==> src/rtl/binary_div_pkg.sv <==
// binary_div_pkg: widths, state encoding and constants for the 12/6 unsigned divider
package binary_div_pkg;
  localparam int DIVIDEND_W = 12;
  localparam int DIVISOR_W  = 6;
  localparam int CNT_W      = 4;
  localparam logic [DIVIDEND_W-1:0] DZ_QUOT = 12'hFFF;
  typedef enum logic [1:0] {IDLE, CALC, DONE} div_state_t;
endpackage

==> src/rtl/binary_div_12_6_uni_if.sv <==
// binary_div_12_6_uni_if: request/response handshake bundle for the divider
interface binary_div_12_6_uni_if;
  import binary_div_pkg::*;
  logic                  in_valid;
  logic                  in_ready;
  logic [DIVIDEND_W-1:0] P;
  logic [DIVISOR_W-1:0]  B;
  logic                  out_valid;
  logic                  out_ready;
  logic [DIVIDEND_W-1:0] Q;
  logic [DIVISOR_W-1:0]  R;
  logic                  dz;
  modport master (output in_valid, P, B, out_ready, input in_ready, out_valid, Q, R, dz);
  modport slave  (input in_valid, P, B, out_ready, output in_ready, out_valid, Q, R, dz);
endinterface

==> src/rtl/binary_div_step.sv <==
// binary_div_step: one combinational restoring-division step
module binary_div_step
  import binary_div_pkg::*;
(
  input  logic [DIVISOR_W-1:0] rem,
  input  logic                 din,
  input  logic [DIVISOR_W-1:0] divisor,
  output logic [DIVISOR_W-1:0] rem_n,
  output logic                 q
);
  logic [DIVISOR_W:0] rem7;
  assign rem7  = {rem, din};
  assign q     = rem7 >= {1'b0, divisor};
  // remainder stays below the divisor, so it always fits back into 6 bits
  assign rem_n = DIVISOR_W'(q ? rem7 - {1'b0, divisor} : rem7);
endmodule

==> src/rtl/binary_div_12_6_uni.sv <==
// binary_div_12_6_uni: sequential restoring divider, one quotient bit per enabled clock
module binary_div_12_6_uni
  import binary_div_pkg::*;
(
  input  logic                 clk,
  input  logic                 rst,
  input  logic                 en,
  binary_div_12_6_uni_if.slave bus
);
  div_state_t            state;
  logic [CNT_W-1:0]      cnt;
  logic [DIVIDEND_W-1:0] dvd;
  logic [DIVISOR_W-1:0]  dsr;
  logic [DIVISOR_W-1:0]  rem;
  logic [DIVISOR_W-1:0]  rem_n;
  logic [DIVIDEND_W-2:0] quot;
  logic                  qbit;
  assign bus.in_ready = (state == IDLE) & en & ~rst;
  binary_div_step u_step (
    .rem    (rem),
    .din    (dvd[DIVIDEND_W-1]),
    .divisor(dsr),
    .rem_n  (rem_n),
    .q      (qbit)
  );
  always_ff @(posedge clk) begin
    if (rst) begin
      state         <= IDLE;
      cnt           <= '0;
      dvd           <= '0;
      dsr           <= '0;
      rem           <= '0;
      quot          <= '0;
      bus.Q         <= '0;
      bus.R         <= '0;
      bus.dz        <= 1'b0;
      bus.out_valid <= 1'b0;
    end else if (en) begin
      case (state)
        IDLE: if (bus.in_valid) begin
          dvd  <= bus.P;
          dsr  <= bus.B;
          rem  <= '0;
          quot <= '0;
          cnt  <= CNT_W'(DIVIDEND_W - 1);
          if (bus.B == '0) begin
            state         <= DONE;
            bus.Q         <= DZ_QUOT;
            bus.R         <= '0;
            bus.dz        <= 1'b1;
            bus.out_valid <= 1'b1;
          end else begin
            state <= CALC;
          end
        end
        CALC: begin
          dvd  <= {dvd[DIVIDEND_W-2:0], 1'b0};
          rem  <= rem_n;
          quot <= {quot[DIVIDEND_W-3:0], qbit};
          cnt  <= cnt - 1'b1;
          if (cnt == '0) begin
            state         <= DONE;
            bus.Q         <= {quot, qbit};
            bus.R         <= rem_n;
            bus.dz        <= 1'b0;
            bus.out_valid <= 1'b1;
          end
        end
        DONE: if (bus.out_ready) begin
          state         <= IDLE;
          bus.out_valid <= 1'b0;
        end
        default: state <= IDLE;
      endcase
    end
  end
endmodule

==> src/flat_wrapper.sv <==
// flat-port wrapper written by rule: the top's interface ports become plain ports
module binary_div_12_6_uni_flat import binary_div_pkg::*;
  (clk, rst, en, bus_in_valid, bus_P, bus_B, bus_out_ready, bus_in_ready, bus_out_valid, bus_Q, bus_R, bus_dz);
  binary_div_12_6_uni_if bus_i ();
  input  logic clk;
  input  logic rst;
  input  logic en;
  input wire logic [$bits(bus_i.in_valid)-1:0] bus_in_valid;
  input wire logic [$bits(bus_i.P)-1:0] bus_P;
  input wire logic [$bits(bus_i.B)-1:0] bus_B;
  input wire logic [$bits(bus_i.out_ready)-1:0] bus_out_ready;
  output wire logic [$bits(bus_i.in_ready)-1:0] bus_in_ready;
  output wire logic [$bits(bus_i.out_valid)-1:0] bus_out_valid;
  output wire logic [$bits(bus_i.Q)-1:0] bus_Q;
  output wire logic [$bits(bus_i.R)-1:0] bus_R;
  output wire logic [$bits(bus_i.dz)-1:0] bus_dz;
  assign bus_i.in_valid = bus_in_valid;
  assign bus_i.P = bus_P;
  assign bus_i.B = bus_B;
  assign bus_i.out_ready = bus_out_ready;
  assign bus_in_ready = bus_i.in_ready;
  assign bus_out_valid = bus_i.out_valid;
  assign bus_Q = bus_i.Q;
  assign bus_R = bus_i.R;
  assign bus_dz = bus_i.dz;
  binary_div_12_6_uni u_core (.clk(clk), .rst(rst), .en(en), .bus(bus_i));
endmodule
==> config.mk <==
export PLATFORM = ihp-sg13g2
export DESIGN_NAME = binary_div_12_6_uni_flat
export DESIGN_NICKNAME = d
export VERILOG_FILES = /design/src/rtl/binary_div_pkg.sv /design/src/rtl/binary_div_12_6_uni_if.sv /design/src/rtl/binary_div_step.sv /design/src/rtl/binary_div_12_6_uni.sv /design/src/flat_wrapper.sv
export SDC_FILE = /design/constraint.sdc
export NUM_CORES = 1
export LEC_CHECK = 0
export BUFFER_PORTS_ARGS = -buffer_cell sg13g2_buf_4
export CAP_MARGIN = 10
export CORE_UTILIZATION = 30
export DETAILED_ROUTE_END_ITERATION = 10
export MAX_ROUTING_LAYER = Metal4
export PLACE_DENSITY = 0.49
export SYNTH_ARGS = -nofsm -noshare
export SYNTH_HDL_FRONTEND = slang
export SYNTH_HIERARCHICAL = 1
export SYNTH_SLANG_ARGS = --single-unit
==> constraint.sdc <==
create_clock -name clk -period 4.38 [get_ports clk]
set_input_delay 0.438 -clock clk [delete_from_list [all_inputs] [get_ports clk]]
set_output_delay 0.438 -clock clk [all_outputs]
set_load 0.02 [all_outputs]
==> run summary, run 1 <==
fin cells -> 492
filler instances -> 1224
Hold Violations, Final -> 0
setup bufs post-CTS -> 0
Pins Over Slew Limit -> 0
Post-Syn Instances -> 362
Slew HR -> 0.8377
die area -> 30260 µm²
Max Cap Violations -> 0
Initial Utilization -> 0.3080
antenna cells -> 0
Worst-path clk slew -> 0.03 ns
Antenna Nets Post-Route -> 0
flop2flop setup slack -> 2.59 ns
# rows -> 36
vias in the first global route -> 2777
Worst Path Class, Setup -> register to register
initial DRC count -> 138
largest net degree at the start of global routing -> 17
Worst Tran Pin Value -> 0.4070 ns
NumNets Final -> 514
synthesized area -> 5793 µm²
initial antenna violation count -> 0
footprint of the multi-input gates -> 2379 µm²
top cell type's share of synthesized area -> 0.5158
HPWL Detailed -> 8.390 mm
core area -> 18810 µm²
hold crit path type -> primary input to register
crit path launch type -> register
register area share after synthesis -> 0.5158
first-pass GRT wire length -> 17.45 mm
htree depth -> 4
TritonCTS clock tree -> built
placed cell count -> 472
Lkg Pwr -> 746.6 nW
total number of vias -> 2618
worst-path maximum fanout -> 8
hold buffers post-CTS -> 0
max-fanout violation count -> 1
chip width -> 174.0 µm
I/O pin cnt -> 44
RSZ-0062 raised after global routing -> false
DRC viols -> 0
most frequent cells in the layout -> 61 x dfrbpq_1, 61 x tiehi, 46 x inv_1
WL final -> 10.79 mm
Worst EP required -> 4.59 ns
final global-route overflow total -> 0
drt pass-1 iters -> 4
PwrDens -> 185.8 nW/µm²
minimum clock period -> 1.788 ns
Total Negative Setup Slacks -> 0 ns
worst skew pair latency -> 0.34 ns
wire per inst -> 21.92 µm
Yosys reg bits -> 61
Sink Count -> 61
worst vdd ir -> 0.002326 V
Synth area leaders -> dfrbpq_1 52%, mux2_1 5.6%, a21oi_1 5.2%, nor2_1 4.1%, inv_1 4.0%
status -> complete, but fails checks
GP Congestion -> 0.5838
Ys Warns -> 5
Clock Path Buffers -> 2
Max Clk Rate -> 559.4 MHz
Unique masters post-synth -> 30
CTS buffer count -> 17
Worst Path Arrival -> 2.00 ns
period utilization -> 0.4081
CTS root buffer -> buf_4
CTS resizes -> 0
FF/Latch Area -> 2988 µm²
Total GRT Usage -> 0.07217
Vias/cell -> 5.321
# Taps -> 0
syn_area_per_cell -> 16.00 µm²
Crit. End Element -> register
Layout area overhead -> 25.78%
count of final setup violators -> 0
Chip Height -> 174.0 µm
Yosys top cell by area -> dfrbpq_1
PortBufs -> 43
failing checks -> fanout limit
clock skew -> 0.01218 ns
fraction of final layout cells sized beyond drive strength 1 -> 0.1301
-- routing by layer --
metal   track usage  up-vias  routed length, µm
Metal1            -     1454                  -
Metal4            0        0                171
Metal5            -        -                  0
Metal2       0.1313     1129               5823
Metal3      0.08214       35               4790
-- kinds of logic after synthesis --
| group | synth area share |
|---|---|
| AO/OA/AOI/OAI | 0.1190 |
| XOR/XNOR | 0.02004 |
| buffers and inverters | 0.07235 |
| flip-flops | 0.5158 |
| multiplexers | 0.05637 |
| other | 0.001253 |
| AND/OR/NAND/NOR | 0.2152 |
-- Yosys cell counts, drive strengths merged --
cell type / instances
inv: 43
nor2: 33
and2: 2
or3: 1
a221oi: 16
nand3b: 2
xor2: 4
o21ai: 8
nor3: 23
nor4: 3
buf: 22
or4: 1
a21oi: 34
mux2: 18
nand2: 27
nor2b: 17
tiehi: 1
or2: 2
xnor2: 4
and3: 1
nand2b: 14
dfrbpq: 61
a21o: 3
a22oi: 3
nand3: 19
-- registers in the layout (all words and copies together) (netlist names) --
register	flops
u_core/rem	6
u_core/bus.Q	12
u_core/dvd	12
u_core/dsr	6
u_core/bus.R	6
u_core/bus.dz	1
u_core/cnt	4
u_core/quot	11
u_core/state	2
u_core/bus.out_valid	1
-- path summary, 6_finish.rpt --
path	from	end	depth (start not counted)
min	bus_B[3]	u_core/dsr[3]	3
max reg2reg	u_core/state[0]	u_core/bus.R[5]	8
max	u_core/state[0]	u_core/bus.R[5]	8
min reg2reg	u_core/bus.dz	u_core/bus.dz	2
-- report_power, final --
| group | switching [mW] | internal, mW | total, mW |
|---|---|---|---|
| Sequential | 0.0101 | 0.782 | 0.792 |
| Clock | 0.162 | 0.277 | 0.440 |
| Combinational | 0.0668 | 0.0547 | 0.122 |
-- metrics by stage --
stage	setup WS, ns	instance area, µm²	hold WS, ns	total power [mW]	utilization
after floorplan	3.009	6229	0.2732	0.8793	-
after global placement	2.517	6878	0.2881	0.9210	0.3656
after detailed placement	2.461	6878	0.2852	0.9222	0.3656
after CTS	2.575	7287	0.2554	1.371	0.3873
after global routing	2.386	7287	0.2213	1.411	0.3873
final	2.592	7287	0.2685	1.354	0.3873
-- critical path: stages, from the launching register on --
cell,delay (ns)
dfrbpq_1,0.21
buf_1,0.16
buf_1,0.18
nor2b_1,0.29
nand2_1,0.10
nand3_1,0.10
buf_1,0.19
buf_1,0.24
mux2_1,0.21
-- area by class of cell --
| class | instances | area share |
|---|---|---|
| clock buffers | 17 | 0.05378 |
| clock inverters | 3 | 0.002241 |
| inverters | 43 | 0.03212 |
| multi-input cells | 235 | 0.3264 |
| flip-flops and latches | 61 | 0.4101 |
| tie cells | 61 | 0.06076 |
| repair buffers | 72 | 0.1145 |
No activity file was read; power rests on OpenSTA's default activity.
==> run 2: changes to the inputs <==
==> constraint.sdc (replaced) <==
create_clock -name clk -period 1.9 [get_ports clk]
set_input_delay 0.19 -clock clk [delete_from_list [all_inputs] [get_ports clk]]
set_output_delay 0.19 -clock clk [all_outputs]
set_load 0.02 [all_outputs]
==> run summary, run 2 (synthesis results as in run 1) <==
status -> complete, but fails checks (unchanged)
failing checks -> fanout limit (unchanged)
critical path endpoint -> u_core/bus.R[1] (was u_core/bus.R[5])
count of final setup violators -> 0 (unchanged)
worst skew pair latency -> 0.33 ns (was 0.34 ns)
flop2flop setup slack -> 0.31 ns (was 2.59 ns)
period utilization -> 0.8383 (was 0.4081)
fin cells -> 492 (unchanged)
Layout area overhead -> 25.87% (was 25.78%)
CTS root buffer -> buf_4 (unchanged)
initial DRC count -> 127 (was 138)
Worst Path Class, Setup -> register to register (unchanged)
PortBufs -> 43 (unchanged)
Chip Height -> 174.0 µm (unchanged)
footprint of the multi-input gates -> 2379 µm² (unchanged)
Vias/cell -> 5.278 (was 5.321)
Slew HR -> 0.8572 (was 0.8377)
largest net degree at the start of global routing -> 17 (unchanged)
hold buffers post-CTS -> 0 (unchanged)
Clock Path Buffers -> 2 (unchanged)
most frequent cells in the layout -> 61 x dfrbpq_1, 61 x tiehi, 46 x inv_1 (unchanged)
Worst EP required -> 2.12 ns (was 4.59 ns)
Worst-path clk slew -> 0.03 ns (about the same)
Sink Count -> 61 (unchanged)
# rows -> 36 (unchanged)
max-fanout violation count -> 1 (unchanged)
Antenna Nets Post-Route -> 0 (unchanged)
first-pass GRT wire length -> 17.62 mm (was 17.45 mm)
WL final -> 10.72 mm (was 10.79 mm)
Worst Tran Pin Value -> 0.3581 ns (was 0.4070 ns)
initial antenna violation count -> 0 (unchanged)
Lkg Pwr -> 741.3 nW (was 746.6 nW)
Top Registers -> u_core/bus.Q: 12 flops, u_core/dvd: 12 flops, u_core/quot: 11 flops (unchanged)
FF/Latch Area -> 2988 µm² (unchanged)
Pins Over Slew Limit -> 0 (unchanged)
die area -> 30260 µm² (unchanged)
vias in the first global route -> 2853 (was 2777)
Initial Utilization -> 0.3080 (unchanged)
TritonCTS clock tree -> built (unchanged)
htree depth -> 4 (unchanged)
Max Clk Rate -> 627.8 MHz (was 559.4 MHz)
chip width -> 174.0 µm (unchanged)
CTS buffer count -> 17 (unchanged)
clock skew -> 0.003275 ns (was 0.01218 ns)
R2R Path End -> u_core/bus.R[1] (was u_core/bus.R[5])
worst-path maximum fanout -> 6 (was 8)
core area -> 18810 µm² (unchanged)
worst vdd ir -> 0.005806 V (was 0.002326 V)
Total Negative Setup Slacks -> 0 ns (unchanged)
placed cell count -> 472 (unchanged)
fraction of final layout cells sized beyond drive strength 1 -> 0.1362 (was 0.1301)
HPWL Detailed -> 8.347 mm (was 8.390 mm)
crit path launch type -> register (unchanged)
PwrDens -> 427.5 nW/µm² (was 185.8 nW/µm²)
wire per inst -> 21.79 µm (was 21.92 µm)
minimum clock period -> 1.593 ns (was 1.788 ns)
I/O pin cnt -> 44 (unchanged)
RSZ-0062 raised after global routing -> false (unchanged)
Total GRT Usage -> 0.07140 (was 0.07217)
Worst Path Arrival -> 1.81 ns (was 2.00 ns)
Hold Violations, Final -> 0 (unchanged)
Pwr Total -> 3.117 mW (was 1.354 mW)
setup bufs post-CTS -> 0 (unchanged)
drt pass-1 iters -> 4 (unchanged)
crit path launch -> u_core/dvd[11] (was u_core/state[0])
total number of vias -> 2597 (was 2618)
antenna cells -> 0 (unchanged)
Crit. End Element -> register (unchanged)
filler instances -> 1244 (was 1224)
hold crit path type -> primary input to register (unchanged)
Max Cap Violations -> 0 (unchanged)
CTS resizes -> 0 (unchanged)
DRC viols -> 0 (unchanged)
final global-route overflow total -> 0 (unchanged)
GP Congestion -> 0.5923 (was 0.5838)
NumNets Final -> 514 (unchanged)
final core utilization -> 0.3876 (was 0.3873)
Worst R2R Path Depth -> 9 (was 8)
# Taps -> 0 (unchanged)
Reg2Reg Launch Point -> u_core/dvd[11] (was u_core/state[0])
## run 2: final cells by class
cell class	count	area share
Clock inverter	3	0.002239
Sequential cell	61	0.4098
Tie cell	61	0.06071
Timing Repair Buffer	72	0.1152
Inverter	43	0.03210
Clock buffer	17	0.05374
Multi-Input combinational cell	235	0.3262
## run 2: critical path, stage by stage, from the launching register on
cell and delay [ns]:
dfrbpq_1 0.20, nand2b_2 0.15, a21oi_2 0.10, a22oi_1 0.12, a221oi_1 0.35, nor2_1 0.12
xor2_1 0.14, inv_1 0.05, nor3_1 0.13, mux2_1 0.12
## run 2: metal layers
layer | wire length, µm | vias up | global-route usage
Metal4 | 90 | 0 | 0.0005952
Metal1 | - | 1463 | -
Metal5 | 0 | - | -
Metal2 | 5752 | 1113 | 0.1260
Metal3 | 4879 | 21 | 0.08373
## run 2: how the worst min path moves through the flow
stage / slack (ns) / start / endpoint / cells past startpoint
final: 0.03 / bus_B[3] / u_core/dsr[3] / 3
after CTS: 0.01 / bus_B[3] / u_core/dsr[3] / 3
after detailed placement: 0.29 / u_core/bus.dz / u_core/bus.dz / 2
after global routing: 0.004 / bus_P[0] / u_core/dvd[0] / 3
after floorplan: 0.27 / u_core/quot[10] / u_core/quot[10] / 2
after global placement: 0.28 / u_core/bus.dz / u_core/bus.dz / 2
## run 2: report_power, final
part / total, mW / switching (mW) / internal [mW]
clock network: 1.01 / 0.371 / 0.638
logic: 0.280 / 0.153 / 0.127
registers: 1.83 / 0.0241 / 1.80
total: 3.12 / 0.549 / 2.57
## run 2: through the flow
stage	cell area, µm²	setup slack, ns	hold WS, ns
after floorplan	6229	0.5290	0.2732
after global placement	6884	0.4025	0.2836
after detailed placement	6884	0.3261	0.2862
after CTS	7292	0.3153	0.01199
after global routing	7292	0.1119	0.004313
final	7292	0.3072	0.02663
